===== src/rtl/rv32i_wb_top_if.sv =====
// rv32i_wb_top_if: memory-stage inputs, read data and register-file/forwarding outputs of the writeback stage.
// Rev 1.0
`default_nettype none

interface rv32i_wb_top_if;
  logic        wb_en_in;
  logic [31:0] pc_in;
  logic [31:0] iw_in;
  logic [31:0] alu_in;
  logic [4:0]  wb_reg_in;
  logic [1:0]  src_sel_in;
  logic [31:0] memif_rdata;
  logic [31:0] io_rdata;
  logic        regif_wb_enable;
  logic [4:0]  regif_wb_reg;
  logic [31:0] regif_wb_data;
  logic        df_wb_enable;
  logic [4:0]  df_wb_reg;
  logic [31:0] df_wb_data;

  modport master (
    output wb_en_in, pc_in, iw_in, alu_in, wb_reg_in, src_sel_in, memif_rdata, io_rdata,
    input  regif_wb_enable, regif_wb_reg, regif_wb_data, df_wb_enable, df_wb_reg, df_wb_data
  );

  modport slave (
    input  wb_en_in, pc_in, iw_in, alu_in, wb_reg_in, src_sel_in, memif_rdata, io_rdata,
    output regif_wb_enable, regif_wb_reg, regif_wb_data, df_wb_enable, df_wb_reg, df_wb_data
  );
endinterface

`default_nettype wire


===== src/rtl/rv32i_wb_top.sv =====
// rv32i_wb_top: RV32I writeback stage with load alignment; optional retired-instruction
// counter enabled by macro RV32I_WB_INSTRET_EN.  Rev 1.0
`default_nettype none

module rv32i_wb_top #(
  parameter int INSTRET_W = 64
) (
  input  logic clk,
  input  logic reset,
  rv32i_wb_top_if.slave bus
`ifdef RV32I_WB_INSTRET_EN
  ,
  output logic [INSTRET_W-1:0] instret
`endif
);

  logic        r_wb_en_q;
  logic [31:0] r_pc_q;
  logic [31:0] r_iw_q;
  logic [31:0] r_alu_q;
  logic [4:0]  r_wb_reg_q;
  logic [1:0]  r_src_sel_q;

  always_ff @(posedge clk or posedge reset) begin
    if (reset) begin
      r_wb_en_q   <= 1'b0;
      r_pc_q      <= 32'h0;
      r_iw_q      <= 32'h0;
      r_alu_q     <= 32'h0;
      r_wb_reg_q  <= 5'h0;
      r_src_sel_q <= 2'b00;
    end else begin
      r_wb_en_q   <= bus.wb_en_in;
      r_pc_q      <= bus.pc_in;
      r_iw_q      <= bus.iw_in;
      r_alu_q     <= bus.alu_in;
      r_wb_reg_q  <= bus.wb_reg_in;
      r_src_sel_q <= bus.src_sel_in;
    end
  end

  logic [2:0]  w_funct3;
  logic [31:0] w_raw;
  logic [31:0] w_shifted;
  logic [7:0]  w_byte;
  logic [15:0] w_half;
  logic [31:0] w_load;
  logic [31:0] w_wb_data;
  logic        w_wb_enable;

  assign w_funct3  = r_iw_q[14:12];
  assign w_raw     = (r_src_sel_q == 2'b10) ? bus.io_rdata : bus.memif_rdata;
  assign w_shifted = w_raw >> {r_alu_q[1:0], 3'b000};
  assign w_byte    = w_shifted[7:0];
  // Halves ignore alu_q[0]: misaligned halfword addresses round down.
  assign w_half    = r_alu_q[1] ? w_raw[31:16] : w_raw[15:0];

  always_comb begin
    w_load = w_raw;
    case (w_funct3)
      3'b000:  w_load = {{24{w_byte[7]}}, w_byte};
      3'b001:  w_load = {{16{w_half[15]}}, w_half};
      3'b100:  w_load = {24'h0, w_byte};
      3'b101:  w_load = {16'h0, w_half};
      default: w_load = w_raw;
    endcase
  end

  always_comb begin
    w_wb_data = r_alu_q;
    if (r_src_sel_q == 2'b01 || r_src_sel_q == 2'b10) begin
      w_wb_data = w_load;
    end
  end

  assign w_wb_enable = r_wb_en_q && (r_wb_reg_q != 5'd0);

  assign bus.regif_wb_enable = w_wb_enable;
  assign bus.regif_wb_reg    = r_wb_reg_q;
  assign bus.regif_wb_data   = w_wb_data;
  assign bus.df_wb_enable    = w_wb_enable;
  assign bus.df_wb_reg       = r_wb_reg_q;
  assign bus.df_wb_data      = w_wb_data;

`ifdef RV32I_WB_INSTRET_EN
  logic [INSTRET_W-1:0] r_instret;

  // An all-zero instruction word is a pipeline bubble and does not retire.
  always_ff @(posedge clk or posedge reset) begin
    if (reset) begin
      r_instret <= '0;
    end else if (r_iw_q != 32'h0) begin
      r_instret <= r_instret + {{(INSTRET_W-1){1'b0}}, 1'b1};
    end
  end

  assign instret = r_instret;
`endif

  logic w_unused;
  assign w_unused = ^{r_pc_q, r_iw_q, INSTRET_W[0]};

endmodule

`default_nettype wire

===== src/flat_wrapper.sv =====
// flat-port wrapper written by rule: the top's interface ports become plain ports
module rv32i_wb_top_flat 
#(
  parameter int INSTRET_W = 64
)
  (clk, reset, bus_wb_en_in, bus_pc_in, bus_iw_in, bus_alu_in, bus_wb_reg_in, bus_src_sel_in, bus_memif_rdata, bus_io_rdata, bus_regif_wb_enable, bus_regif_wb_reg, bus_regif_wb_data, bus_df_wb_enable, bus_df_wb_reg, bus_df_wb_data);
  rv32i_wb_top_if bus_i ();
  input  logic clk;
  input  logic reset;
  input wire logic [$bits(bus_i.wb_en_in)-1:0] bus_wb_en_in;
  input wire logic [$bits(bus_i.pc_in)-1:0] bus_pc_in;
  input wire logic [$bits(bus_i.iw_in)-1:0] bus_iw_in;
  input wire logic [$bits(bus_i.alu_in)-1:0] bus_alu_in;
  input wire logic [$bits(bus_i.wb_reg_in)-1:0] bus_wb_reg_in;
  input wire logic [$bits(bus_i.src_sel_in)-1:0] bus_src_sel_in;
  input wire logic [$bits(bus_i.memif_rdata)-1:0] bus_memif_rdata;
  input wire logic [$bits(bus_i.io_rdata)-1:0] bus_io_rdata;
  output wire logic [$bits(bus_i.regif_wb_enable)-1:0] bus_regif_wb_enable;
  output wire logic [$bits(bus_i.regif_wb_reg)-1:0] bus_regif_wb_reg;
  output wire logic [$bits(bus_i.regif_wb_data)-1:0] bus_regif_wb_data;
  output wire logic [$bits(bus_i.df_wb_enable)-1:0] bus_df_wb_enable;
  output wire logic [$bits(bus_i.df_wb_reg)-1:0] bus_df_wb_reg;
  output wire logic [$bits(bus_i.df_wb_data)-1:0] bus_df_wb_data;
  assign bus_i.wb_en_in = bus_wb_en_in;
  assign bus_i.pc_in = bus_pc_in;
  assign bus_i.iw_in = bus_iw_in;
  assign bus_i.alu_in = bus_alu_in;
  assign bus_i.wb_reg_in = bus_wb_reg_in;
  assign bus_i.src_sel_in = bus_src_sel_in;
  assign bus_i.memif_rdata = bus_memif_rdata;
  assign bus_i.io_rdata = bus_io_rdata;
  assign bus_regif_wb_enable = bus_i.regif_wb_enable;
  assign bus_regif_wb_reg = bus_i.regif_wb_reg;
  assign bus_regif_wb_data = bus_i.regif_wb_data;
  assign bus_df_wb_enable = bus_i.df_wb_enable;
  assign bus_df_wb_reg = bus_i.df_wb_reg;
  assign bus_df_wb_data = bus_i.df_wb_data;
  rv32i_wb_top #(.INSTRET_W(INSTRET_W)) u_core (.clk(clk), .reset(reset), .bus(bus_i));
endmodule

===== config.mk =====
export PLATFORM = asap7
export DESIGN_NAME = rv32i_wb_top_flat
export DESIGN_NICKNAME = d
export VERILOG_FILES = /design/src/rtl/rv32i_wb_top_if.sv /design/src/rtl/rv32i_wb_top.sv /design/src/flat_wrapper.sv
export SDC_FILE = /design/constraint.sdc
export NUM_CORES = 1
export LEC_CHECK = 0
export BUFFER_PORTS_ARGS = -buffer_cell BUFx3_ASAP7_75t_R
export CORE_MARGIN = 2
export CORE_UTILIZATION = 30
export CORNER = WC
export CTS_CLUSTER_DIAMETER = 10
export DETAILED_ROUTE_END_ITERATION = 6
export PLACE_DENSITY = 0.6
export SYNTH_ARGS = -nofsm -noshare
export SYNTH_HDL_FRONTEND = slang
export SYNTH_SLANG_ARGS = --single-unit

===== constraint.sdc =====
# times in ps, capacitances in fF
create_clock -name clk -period 705 [get_ports clk]
set_input_delay 105.75 -clock clk [delete_from_list [all_inputs] [get_ports clk]]
set_output_delay 105.75 -clock clk [all_outputs]
set_load 1 [all_outputs]

Word-level counts from Yosys, hierarchy flattened
Index checks and enable logic that the tools add are counted.
{ "op_classes": {"n_eq_ne": 5, "shift": 1, "reduce_logical": 4, "muxes": 4} }
{ "ops": {"columns": ["op", "n"], "rows": [
  ["$pmux W32 S4", 1],
  ["$mux W32", 2],
  ["$shr A32 B5 Y8", 1],
  ["$mux W16", 1],
  ["$eq A3 B3 Y1 const B", 2],
  ["$reduce_bool A5 Y1", 1],
  ["$eq A3 B1 Y1 const B", 1],
  ["$logic_not A3 Y1", 1],
  ["$eq A2 B1 Y1 const B", 1],
  ["$eq A2 B2 Y1 const B", 1],
  ["$logic_and A1 B1 Y1", 1],
  ["$logic_or A1 B1 Y1", 1]
]} }
{ "word_totals": {"out_inout_bits": 76, "word_cells": 19, "input_bits": 170, "reg_bits": 55} }

Longest topological paths before layout
Gate-level depths: netlist (run 1).
{ "logic_depth": {"ltp_word": 5, "depth_mapped": 10, "ltp_nobuf": 5} }

Worst setup path after synthesis (run 1)
Ideal clock, no wire load.
{ "synth_path": {"path_type": "reg2out", "startpoint": "register u_core.r_src_sel_q[0]", "endpoint": "output port bus_regif_wb_data[15]", "path_slack_ps": 151.6, "n_path_buf": 2, "arrival_time_ps": 447.6, "path_stages_with_launch": 7, "cell_sequence": "DFFASRHQNx1 > BUFx2 > AND3x1 > OA211x2 > OR5x1 > OA222x2 > BUFx2"} }
{ "synth_via": {"elab_chain_len": 5, "elab_cells_between_ends": 8} }
{ "synth_rtl": {"columns": ["element", "line_no", "source"], "rows": [
  ["from (decl)", "rv32i_wb_top.sv:22", "logic [1:0] r_src_sel_q;"],
  ["from (signal assigned)", "rv32i_wb_top.sv:38", "r_src_sel_q <= bus.src_sel_in;"],
  ["$eq A2 B2 Y1", "rv32i_wb_top.sv:52, rv32i_wb_top.sv:71", null],
  ["$mux W32", "rv32i_wb_top.sv:52", "assign w_raw = (r_src_sel_q == 2'b10) ? bus.io_rdata : bus.memif_rdata;"],
  ["$shr A32 B5 Y8 or $mux W16 (tied branches)", "rv32i_wb_top.sv:53, rv32i_wb_top.sv:56", null],
  ["$pmux W32 S4", "rv32i_wb_top.sv:60", "case (w_funct3)"],
  ["$mux W32 (*)", "rv32i_wb_top.sv:71", "if (r_src_sel_q == 2'b01 || r_src_sel_q == 2'b10) begin"],
  ["to (decl)", "flat_wrapper.sv:20", "output wire logic [$bits(bus_i.regif_wb_data)-1:0] bus_regif_wb_data;"]
]} }
Every way passes the cells marked *; elsewhere a longest branch is shown, timed or not.

Worst setup path in the final report (run 1)
{ "layout_path": {"startpoint": "register u_core.r_src_sel_q[0]", "endpoint": "output port bus_regif_wb_data[20]"} }
The elaborated chain is that of the path after synthesis.

==> flow_summary_export.csv, run 1 <==
group,metric,value,unit
power_and_ir_drop,powerDensity,2520,nW/um^2
logic_synthesis,post_synthesis_xor_xnor_area_fraction,0.688,%
logic_synthesis,synth_comb_area_leader,"compound AO/OA/AOI/OAI gates",
detailed_routing,route.m4.wl,245,um
floorplanning,die_height,16.5,um
clocking,clock_sink_count,43,
critical_path,endpoint,"bus_regif_wb_data[20]",
finish,area_delta_synth_final,36.8,%
critical_path,crit_path_cell_trace,"BUFx6f -> AO221x1 -> OA211x2 -> OR3x1 -> OA21x2 -> BUFx3",
critical_path,path_max_fanout,42,
logic_synthesis,netlist.top_cell.by_area,"DFFASRHQNx1",
timing,final_min_period_over_clock_period,97.2,%
finish,largest_register_ffs,32,
finish,fin_nets,704,
detailed_routing,postRouteWirelength,1690,um
finish,stdcell_count,625,
critical_path,cp_slowest_cell,"DFFASRHQNx1",
critical_path,crit_buf_inv,2,
global_route,grt_first_pass_wirelength,2400,um
placement,place.gp.congestion,0.576,
power_and_ir_drop,p_leak,0.655,uW
logic_synthesis,ys_ff_latch,43,
clocking,cts_tree,"built",
detailed_routing,dr_total_vias,4401,
logic_synthesis,synthesis.instances,357,
logic_synthesis,synth_top_cells_by_area,"DFFASRHQNx1 (35%), BUFx2 (9.5%), AO221x1 (7.2%)",
critical_path,critical_path_required,599,ps
floorplanning,die_area,271,sq um
logic_synthesis,synth_simple_gate_area_share,20.2,%
critical_path,crit_path_end_kind,"primary output",
critical_path,timing.setup.critical_path_class,"reg -> out",
timing,finalSetupViolations,0,
critical_path,worst_path_largest_cell_delay,110,ps
logic_synthesis,post_synth_num_cell_types,35,
floorplanning,num_rows,45,
timing,final.setup.tns,0,ps
placement,place.detailed.instances,617,
floorplanning,start_util,31.0,%
global_route,grt_start_max_net_pins,43,
detailed_routing,drt_first_pass_iters,5,
placement,dp_hpwl,1390,um
detailed_routing,route.detailed.wl_per_inst,2.70,um
clocking,cts.path.max_buffers,2,
detailed_routing,drt_iter0_drc,117,
floorplanning,die_width,16.5,um
critical_path,cp_top_family,"compound AO/OA/AOI/OAI gates",
finish,drive_gt1_share,54.0,%
hold_path,worst_min_delay_path_class,"in -> reg",
outcome,outcome,"complete, no violations",
critical_path,cp-startpoint,"u_core.r_src_sel_q[0]",
logic_synthesis,synthesis.area_per_instance,0.131,sq um
global_route,gr-total-overflow,0,
clocking,worst_setup_hold_path_clk_slew,42,ps
detailed_routing,remaining_drc_errors,0,
finish,n_fill_cell,832,
floorplanning,design.core.area,150,sq um
clocking,numCtsBuffers,5,
timing,worst_max_slew_pin_slew,193,ps
hold_path,worst_hold_path.num_cells,1,
logic_synthesis,synth_seq_area_share,35.0,%
finish,ant_diodes,0,
clocking,cts_root_buffer,"BUFx4",
detailed_routing,routed_via_density,7.04,
logic_synthesis,synth_fa_ha_area_share,0,%
global_route,grt_pass1_vias,4105,
power_and_ir_drop,max-vdd-ir-drop,0.762,mV
timing,rsz0062_at_grt,"no",
detailed_routing,final_antenna_violating_net_count,0,
timing,slew_violations,0,
timing,worst_slew_margin_rel,39.8,%
timing,finalWorstPathRequiredPeriod,685,ps
critical_path,critical_path_cell_count,6,
critical_path,startpoint_type,"flop",
logic_synthesis,yosys_warnings,1,
global_route,track_usage,7.27,%
logic_synthesis,synth.top_cell.area_share,35.0,%
run,max_cap_viol_count,0,
critical_path,worst_ep_arrival_time,579,ps
clocking,cts-htree-levels,2,
logic_synthesis,synth_compound_area_share,30.6,%
placement,port_buffers,184,
detailed_routing,route.layer.m2.wl,555,um
logic_synthesis,synthesized_area,46.6,sq um
floorplanning,num_io_pins,246,
timing,timing.fmax,1.46,GHz
timing,hold_violations,0,
detailed_routing,m3_wirelength,718,um
## how the worst min path moves through the flow
| stage | startpoint | endpoint | slack (ps) |
|---|---|---|---|
| final | bus_alu_in[21] | u_core.r_alu_q[21] | 11 |
| after global routing | bus_alu_in[21] | u_core.r_alu_q[21] | 6 |
| after CTS | bus_alu_in[21] | u_core.r_alu_q[21] | 12 |
| after detailed placement | bus_wb_en_in | u_core.r_wb_en_q | 111 |
| after global placement | bus_alu_in[16] | u_core.r_alu_q[16] | 111 |
| after floorplan | bus_wb_reg_in[0] | u_core.bus.df_wb_reg[0] | 87 |
## what timing repair did
action	in CTS	in global routing
setup endpoints to repair	2	15
hold buffers	0	0
setup buffers	0	0
gates resized for setup	1	2
endpoints found under the hold margin	0	0
pin swaps	0	1
## synthesized netlist by cell type, drive strengths merged
cell	number
AND2	12
AND3	38
AND4	7
AND5	1
AO21	30
AO22	5
AO221	23
AO222	2
AO31	4
AO32	1
AOI21	1
BUF	67
DFFASRHQN	43
INV	22
NAND2	22
NOR2	5
OA21	31
OA211	11
OA22	1
OA222	8
OAI21	1
OR2	8
OR3	4
OR4	5
OR5	2
TIEHI	1
XNOR2	1
XOR2	1
## final cells by class
class / instances / area [sq um] / share of cell area [%]
inverter: 22 / 1.06 / 1.67
tie: 43 / 1.88 / 2.95
tap: 90 / 2.62 / 4.12
clock inverter: 2 / 0.175 / 0.274
multi-input combinational: 224 / 24.0 / 37.7
clock buffer: 6 / 0.714 / 1.12
sequential: 43 / 16.3 / 25.6
timing repair buffer: 195 / 17.0 / 26.7
## where the power goes
part	switching, uW	internal, uW
combinational	32.5	43.2
sequential	1.51	47.2
clock	19.7	15.9
## layout by cell type, fill, tap and decap left out, types with 5 or more instances in the layout
master,n
OA222x2,8
TIEHIx1,43
BUFx4,5
NAND2x1,21
AND2x2,12
DFFASRHQNx1,43
OA211x2,11
AO21x1,30
AND3x1,38
INVx1,17
BUFx2,8
OA21x2,31
AND4x1,7
NOR2x1,5
OR2x2,8
AO221x1,23
AO22x1,5
BUFx3,186
## routing by layer
metal  global-route usage, %  part of all wire [%]  up-vias
M1                         -                     -     1583
M2                      14.4                    33     2314
M3                      13.1                    42      377
M4                      4.04                    14      125
M5                      4.42                    10        2
M6                         0                     0        0
M7                         0                     0        -
## cells by family (layout without fill, tap and decap cells)
logic type             Yosys count  count (layout)
XOR/XNOR                         2               2
buffers and inverters           89             225
flip-flops                      43              43
AO/OA/AOI/OAI                  118             118
AND/OR/NAND/NOR                104             104
other                            1              43
## through the flow
stage / power (uW) / util, % / setup slack (ps) / instance area [sq um] / hold WS [ps]
floorplan: 97.4 / - / 152 / 48.4 / 86.9
detailed placement: 127 / 41.8 / 93.5 / 62.8 / 111
global placement: 126 / 41.8 / 92.7 / 62.8 / 111
CTS: 162 / 42.4 / 11.9 / 63.7 / 11.7
finish: 161 / 42.4 / 20.0 / 63.8 / 10.6
global route: 167 / 42.4 / 0.121 / 63.8 / 6.25
No activity file was read; power rests on OpenSTA's default activity.
==> run 2, diff against run 1 <==
--- a/config.mk
+++ b/config.mk
@@ -6,6 +6,7 @@
 export NUM_CORES = 1
 export LEC_CHECK = 0
 export BUFFER_PORTS_ARGS = -buffer_cell BUFx3_ASAP7_75t_R
+export CORE_ASPECT_RATIO = 1.75
 export CORE_MARGIN = 2
 export CORE_UTILIZATION = 30
 export CORNER = WC
==> run 2 against run 1 <==
Against the previous run:
- first-iteration DRC count rose by 10%
- global-route usage is essentially flat
- via count is 0.57% lower
- die area grew 1.5%
- sequential share of layout area down 0.44 points
- power down 0.47%
- largest cell class unchanged
- critical endpoint is now bus_regif_wb_data[13]
- worst setup slack got worse by 3.1 ps
- sequential cell count unchanged
- combinational power hardly changed
- fmax fell by 0.45%
==> flow_summary_export.csv, run 2 (synthesized netlist as in run 1, its figures left out) <==
group,metric,value,unit
outcome,outcome,"complete, no violations",
floorplanning,die_width,13.4,um
critical_path,cp_slowest_cell,"DFFASRHQNx1",
critical_path,timing.setup.critical_path_class,"reg -> out",
timing,final.setup.tns,0,ps
floorplanning,num_rows,60,
detailed_routing,drt_iter0_drc,129,
global_route,grt_first_pass_wirelength,2440,um
hold_path,worst_hold_path.num_cells,1,
power_and_ir_drop,p_leak,0.657,uW
clocking,cts-htree-levels,2,
floorplanning,start_util,30.8,%
clocking,numCtsBuffers,5,
timing,finalWorstPathRequiredPeriod,688,ps
placement,place_area,63.8,sq um
clocking,worst_setup_hold_path_clk_slew,39,ps
floorplanning,die_area,275,sq um
global_route,grt_start_max_net_pins,41,
timing,slew_violations,0,
detailed_routing,drt_first_pass_iters,4,
timing,worst_max_slew_pin_slew,171,ps
finish,n_fill_cell,863,
global_route,grt_pass1_vias,4260,
detailed_routing,remaining_drc_errors,0,
timing,finalSetupViolations,0,
run,max_cap_viol_count,0,
clocking,cts_root_buffer,"BUFx4",
critical_path,startpoint_type,"flop",
placement,dp_hpwl,1450,um
power_and_ir_drop,powerDensity,2470,nW/um^2
detailed_routing,final_antenna_violating_net_count,0,
critical_path,path_max_fanout,8,
finish,largest_register_ffs,32,
clocking,cts_tree,"built",
detailed_routing,dr_total_vias,4376,
placement,port_buffers,184,
clocking,clock_sink_count,43,
finish,most_common_cell_after_layout_fill_and_taps_aside,"BUFx3",
critical_path,worst_path_largest_cell_delay,124,ps
hold_path,worst_min_delay_path_class,"in -> reg",
critical_path,worst_ep_arrival_time,582,ps
detailed_routing,routed_via_density,6.64,
global_route,track_usage,7.24,%
floorplanning,die_height,20.5,um
detailed_routing,postRouteWirelength,1710,um
floorplanning,design.core.area,151,sq um
critical_path,crit_path_cell_trace,"AND2x2 -> AO221x1 -> OA211x2 -> OR5x1 -> OA222x2 -> BUFx3",
timing,timing.fmax,1.45,GHz
placement,place.gp.congestion,0.593,
finish,post-route-cell-area,64.9,sq um
power_and_ir_drop,max-vdd-ir-drop,0.865,mV
timing,final_min_period_over_clock_period,97.6,%
finish,ant_diodes,0,
finish,area_delta_synth_final,39.2,%
detailed_routing,route.detailed.wl_per_inst,2.59,um
clocking,cts.path.max_buffers,2,
floorplanning,num_io_pins,246,
critical_path,crit_path_end_kind,"primary output",
finish,fin_nets,708,
timing,worst_slew_margin_rel,46.6,%
critical_path,critical_path_required,599,ps
finish,layout.cells.most_common_list,"BUFx3 (187), DFFASRHQNx1 (43), TIEHIx1 (43)",
timing,rsz0062_at_grt,"no",
timing,hold_violations,0,
global_route,gr-total-overflow,0,
finish,drive_gt1_share,54.2,%
## run 2: timing repair
| item | in CTS | in global routing |
|---|---|---|
| gates resized for setup | 2 | 1 |
| endpoints found under the setup margin | 52 | 18 |
| hold buffers | 0 | 0 |
| setup buffers | 2 | 0 |
## run 2: worst paths after layout
path	from	to	slack [ps]
max in group asynchronous	reset	u_core.r_alu_q[20]	503
min in group asynchronous	reset	u_core.bus.df_wb_reg[2]	47
setup / recovery	u_core.r_alu_q[0]	bus_regif_wb_data[13]	17
hold / removal	bus_alu_in[2]	u_core.r_alu_q[2]	15
## run 2: cell type report
class | instances | area [sq um] | area share (%)
clock buffers | 7 | 0.787 | 1.21
inverters | 22 | 1.05 | 1.62
well taps | 120 | 3.50 | 5.39
clock inverters | 1 | 0.0875 | 0.135
tie cells | 43 | 1.88 | 2.90
repair buffers | 199 | 17.3 | 26.6
multi-input cells | 224 | 24.0 | 37.0
flip-flops and latches | 43 | 16.3 | 25.1
## run 2: critical path, delay by kind of cell (launching register included)
family,cells,cell delay [ps]
flops,1,124
compound gates,3,179
simple gates,2,162
buf+inv,1,32
## run 2: power breakdown
part           switching, uW  internal [uW]
clock                   18.4           16.3
combinational           32.6           43.3
sequential              1.40           47.3
## run 2: metal layers
metal	up-vias	wire, um	part of all wire [%]	global-route usage, %
M1	1591	-	-	-
M2	2262	486	28	12.3
M3	390	795	47	14.5
M4	129	201	12	3.27
M5	4	225	13	5.67
M6	0	0	0	0
M7	-	0	0	0
## run 2: per-stage QoR
stage | hold slack, ps | utilization (%) | worst slack [ps] | std cells | power, uW
after global placement | 110 | 42.2 | 72.9 | 649 | 126
after detailed placement | 110 | 42.2 | 63.5 | 649 | 127
after global routing | 10.0 | 42.9 | 1.04 | 659 | 167
after floorplan | 86.9 | - | 152 | 399 | 97.4
final | 14.6 | 42.9 | 16.9 | 659 | 160
after CTS | 13.1 | 42.9 | 10.5 | 659 | 162
==> run 3, diff against run 2 <==
--- a/config.mk
+++ b/config.mk
@@ -13,6 +13,7 @@
 export CTS_CLUSTER_DIAMETER = 10
 export DETAILED_ROUTE_END_ITERATION = 6
 export PLACE_DENSITY = 0.6
+export RECOVER_POWER = 25
 export SYNTH_ARGS = -nofsm -noshare
 export SYNTH_HDL_FRONTEND = slang
 export SYNTH_SLANG_ARGS = --single-unit
==> run 3 against run 2 <==
Against the previous run:
- critical path depth is the same
- die area is the same
- worst hold slack gained 0.69 ps
- cell area shrank 0.63%
- clock power is essentially flat
- sequential power is essentially flat
- clock-buffer cell count is the same
- cell count is the same
- combinational power shrank 0.9%
- largest cell class unchanged
==> flow_summary_export.csv, run 3 (synthesized netlist as in run 1, its figures left out) <==
group,metric,value,unit
detailed_routing,dr_total_vias,4377,
detailed_routing,drt_iter0_drc,129,
finish,ant_diodes,0,
detailed_routing,drt_first_pass_iters,4,
detailed_routing,route.detailed.wl_per_inst,2.59,um
power_and_ir_drop,pwr-share-comb,47.6,%
outcome,outcome,"complete, no violations",
power_and_ir_drop,sw_frac_of_total,32.9,%
finish,fin_nets,708,
critical_path,startpoint_type,"flop",
floorplanning,start_util,30.8,%
placement,port_buffers,184,
detailed_routing,routed_via_density,6.64,
hold_path,worst_min_delay_path_class,"in -> reg",
global_route,track_usage,7.24,%
clocking,cts_root_buffer,"BUFx4",
timing,worst_slew_margin_rel,46.8,%
placement,dp_hpwl,1450,um
critical_path,worst_ep_arrival_time,582,ps
floorplanning,die_width,13.4,um
floorplanning,die_area,275,sq um
global_route,gr-total-overflow,0,
clocking,post_cts_hold_buffer_count,0,
finish,post-route-cell-area,64.5,sq um
detailed_routing,postRouteWirelength,1710,um
power_and_ir_drop,power_frac_clock,21.8,%
critical_path,crit_path_end_kind,"primary output",
clocking,cts_tree,"built",
critical_path,worst_path_largest_cell_delay,124,ps
finish,drive_gt1_share,54.2,%
finish,n_fill_cell,867,
critical_path,critical_path_required,599,ps
timing,worst_max_slew_pin_slew,170,ps
finish,layout.cells.most_common_list,"BUFx3 (159), DFFASRHQNx1 (43), TIEHIx1 (43)",
placement,place.gp.congestion,0.593,
power_and_ir_drop,p_leak,0.644,uW
power_and_ir_drop,power.switching,52.4,uW
power_and_ir_drop,cellInternalPower,106,uW
power_and_ir_drop,pwr-share-seq,30.6,%
critical_path,crit_path_cell_trace,"AND2x2 -> AO221x1 -> OA211x2 -> OR5x1 -> OA222x2 -> BUFx3",
critical_path,cp_slowest_cell,"DFFASRHQNx1",
global_route,grt_first_pass_wirelength,2440,um
clocking,cts.path.max_buffers,2,
timing,slew_violations,0,
critical_path,path_max_fanout,8,
floorplanning,die_height,20.5,um
global_route,grt_pass1_vias,4260,
floorplanning,num_io_pins,246,
timing,timing.fmax,1.45,GHz
power_and_ir_drop,max-vdd-ir-drop,0.867,mV
clocking,worst_setup_hold_path_clk_slew,39,ps
clocking,numCtsBuffers,5,
placement,place_area,63.8,sq um
power_and_ir_drop,powerDensity,2470,nW/um^2
critical_path,timing.setup.critical_path_class,"reg -> out",
run,max_cap_viol_count,0,
global_route,grt_start_max_net_pins,41,
timing,rsz0062_at_grt,"no",
finish,area_delta_synth_final,38.3,%
finish,largest_register_ffs,32,
detailed_routing,remaining_drc_errors,0,
floorplanning,design.core.area,151,sq um
timing,final_min_period_over_clock_period,97.6,%
detailed_routing,final_antenna_violating_net_count,0,
timing,finalSetupViolations,0,
clocking,cts-htree-levels,2,
finish,most_common_cell_after_layout_fill_and_taps_aside,"BUFx3",
finish,ff_latch_area,16.3,sq um
timing,finalWorstPathRequiredPeriod,688,ps
timing,final.setup.tns,0,ps
finish,layout.core_utilization,42.6,%
timing,hold_violations,0,
clocking,clock_sink_count,43,
floorplanning,num_rows,60,
finish,multi_input_area,24.0,sq um
[run 3: cell count changes in the layout (fill, tap and decap cells not counted)]
cell,before,now
BUFx2,12,40
BUFx3,187,159
[run 3: path summary, 6_finish.rpt]
kind                                   start                      end  slack, ps  depth (start not counted)
setup / recovery           u_core.r_alu_q[0]       bus_df_wb_data[15]         17                          6
hold / removal                bus_alu_in[23]       u_core.r_alu_q[23]         15                          1
max in group asynchronous              reset       u_core.r_alu_q[20]        503                          3
min in group asynchronous              reset  u_core.bus.df_wb_reg[2]         47                          2
[run 3: what timing repair did]
action                     4_1_cts  5_1_grt
setup endpoints to repair       52       18
gates cloned                     0        0
setup buffers                    2        0
gates resized for setup          2        1
[run 3: layout make-up]
type / instances / area share (%)
clock inverter: 1 / 0.136
timing repair buffer: 199 / 26.2
tie: 43 / 2.92
multi-input combinational: 224 / 37.2
sequential: 43 / 25.3
inverter: 22 / 1.63
tap: 120 / 5.43
clock buffer: 7 / 1.22
[run 3: critical path, delay by kind of cell (launching register included)]
family                 cells  cell delay [ps]
AND/OR/NAND/NOR            2              163
AO/OA/AOI/OAI              3              180
flip-flops                 1              124
buffers and inverters      1               31
[run 3: metal layers]
| layer | vias to the layer above | wire length, um | global-route usage (%) | part of all wire, % |
|---|---|---|---|---|
| M7 | - | 0 | 0 | 0 |
| M6 | 0 | 0 | 0 | 0 |
| M5 | 4 | 226 | 5.67 | 13 |
| M4 | 126 | 198 | 3.27 | 12 |
| M3 | 384 | 792 | 14.5 | 46 |
| M2 | 2272 | 490 | 12.3 | 29 |
| M1 | 1591 | - | - | - |
[run 3: power by group through the flow]
stage               logic, uW  clock network, uW  registers, uW
floorplan                47.4                  0           50.0
global placement         76.3                  0           50.1
detailed placement       76.9                  0           50.1
CTS                      77.3               35.8           48.8
global route             79.7               37.3           48.9
finish                   75.8               34.7           48.8
[run 3: through the flow]
stage / instances / setup WS [ps] / hold WS (ps) / total power [uW]
4_1_cts: 659 / 10.5 / 13.1 / 162
5_1_grt: 659 / 1.04 / 11.1 / 166
3_3_place_gp: 649 / 72.9 / 110 / 126
3_5_place_dp: 649 / 63.5 / 110 / 127
2_1_floorplan: 399 / 152 / 86.9 / 97.4
6_report: 659 / 16.8 / 15.3 / 159
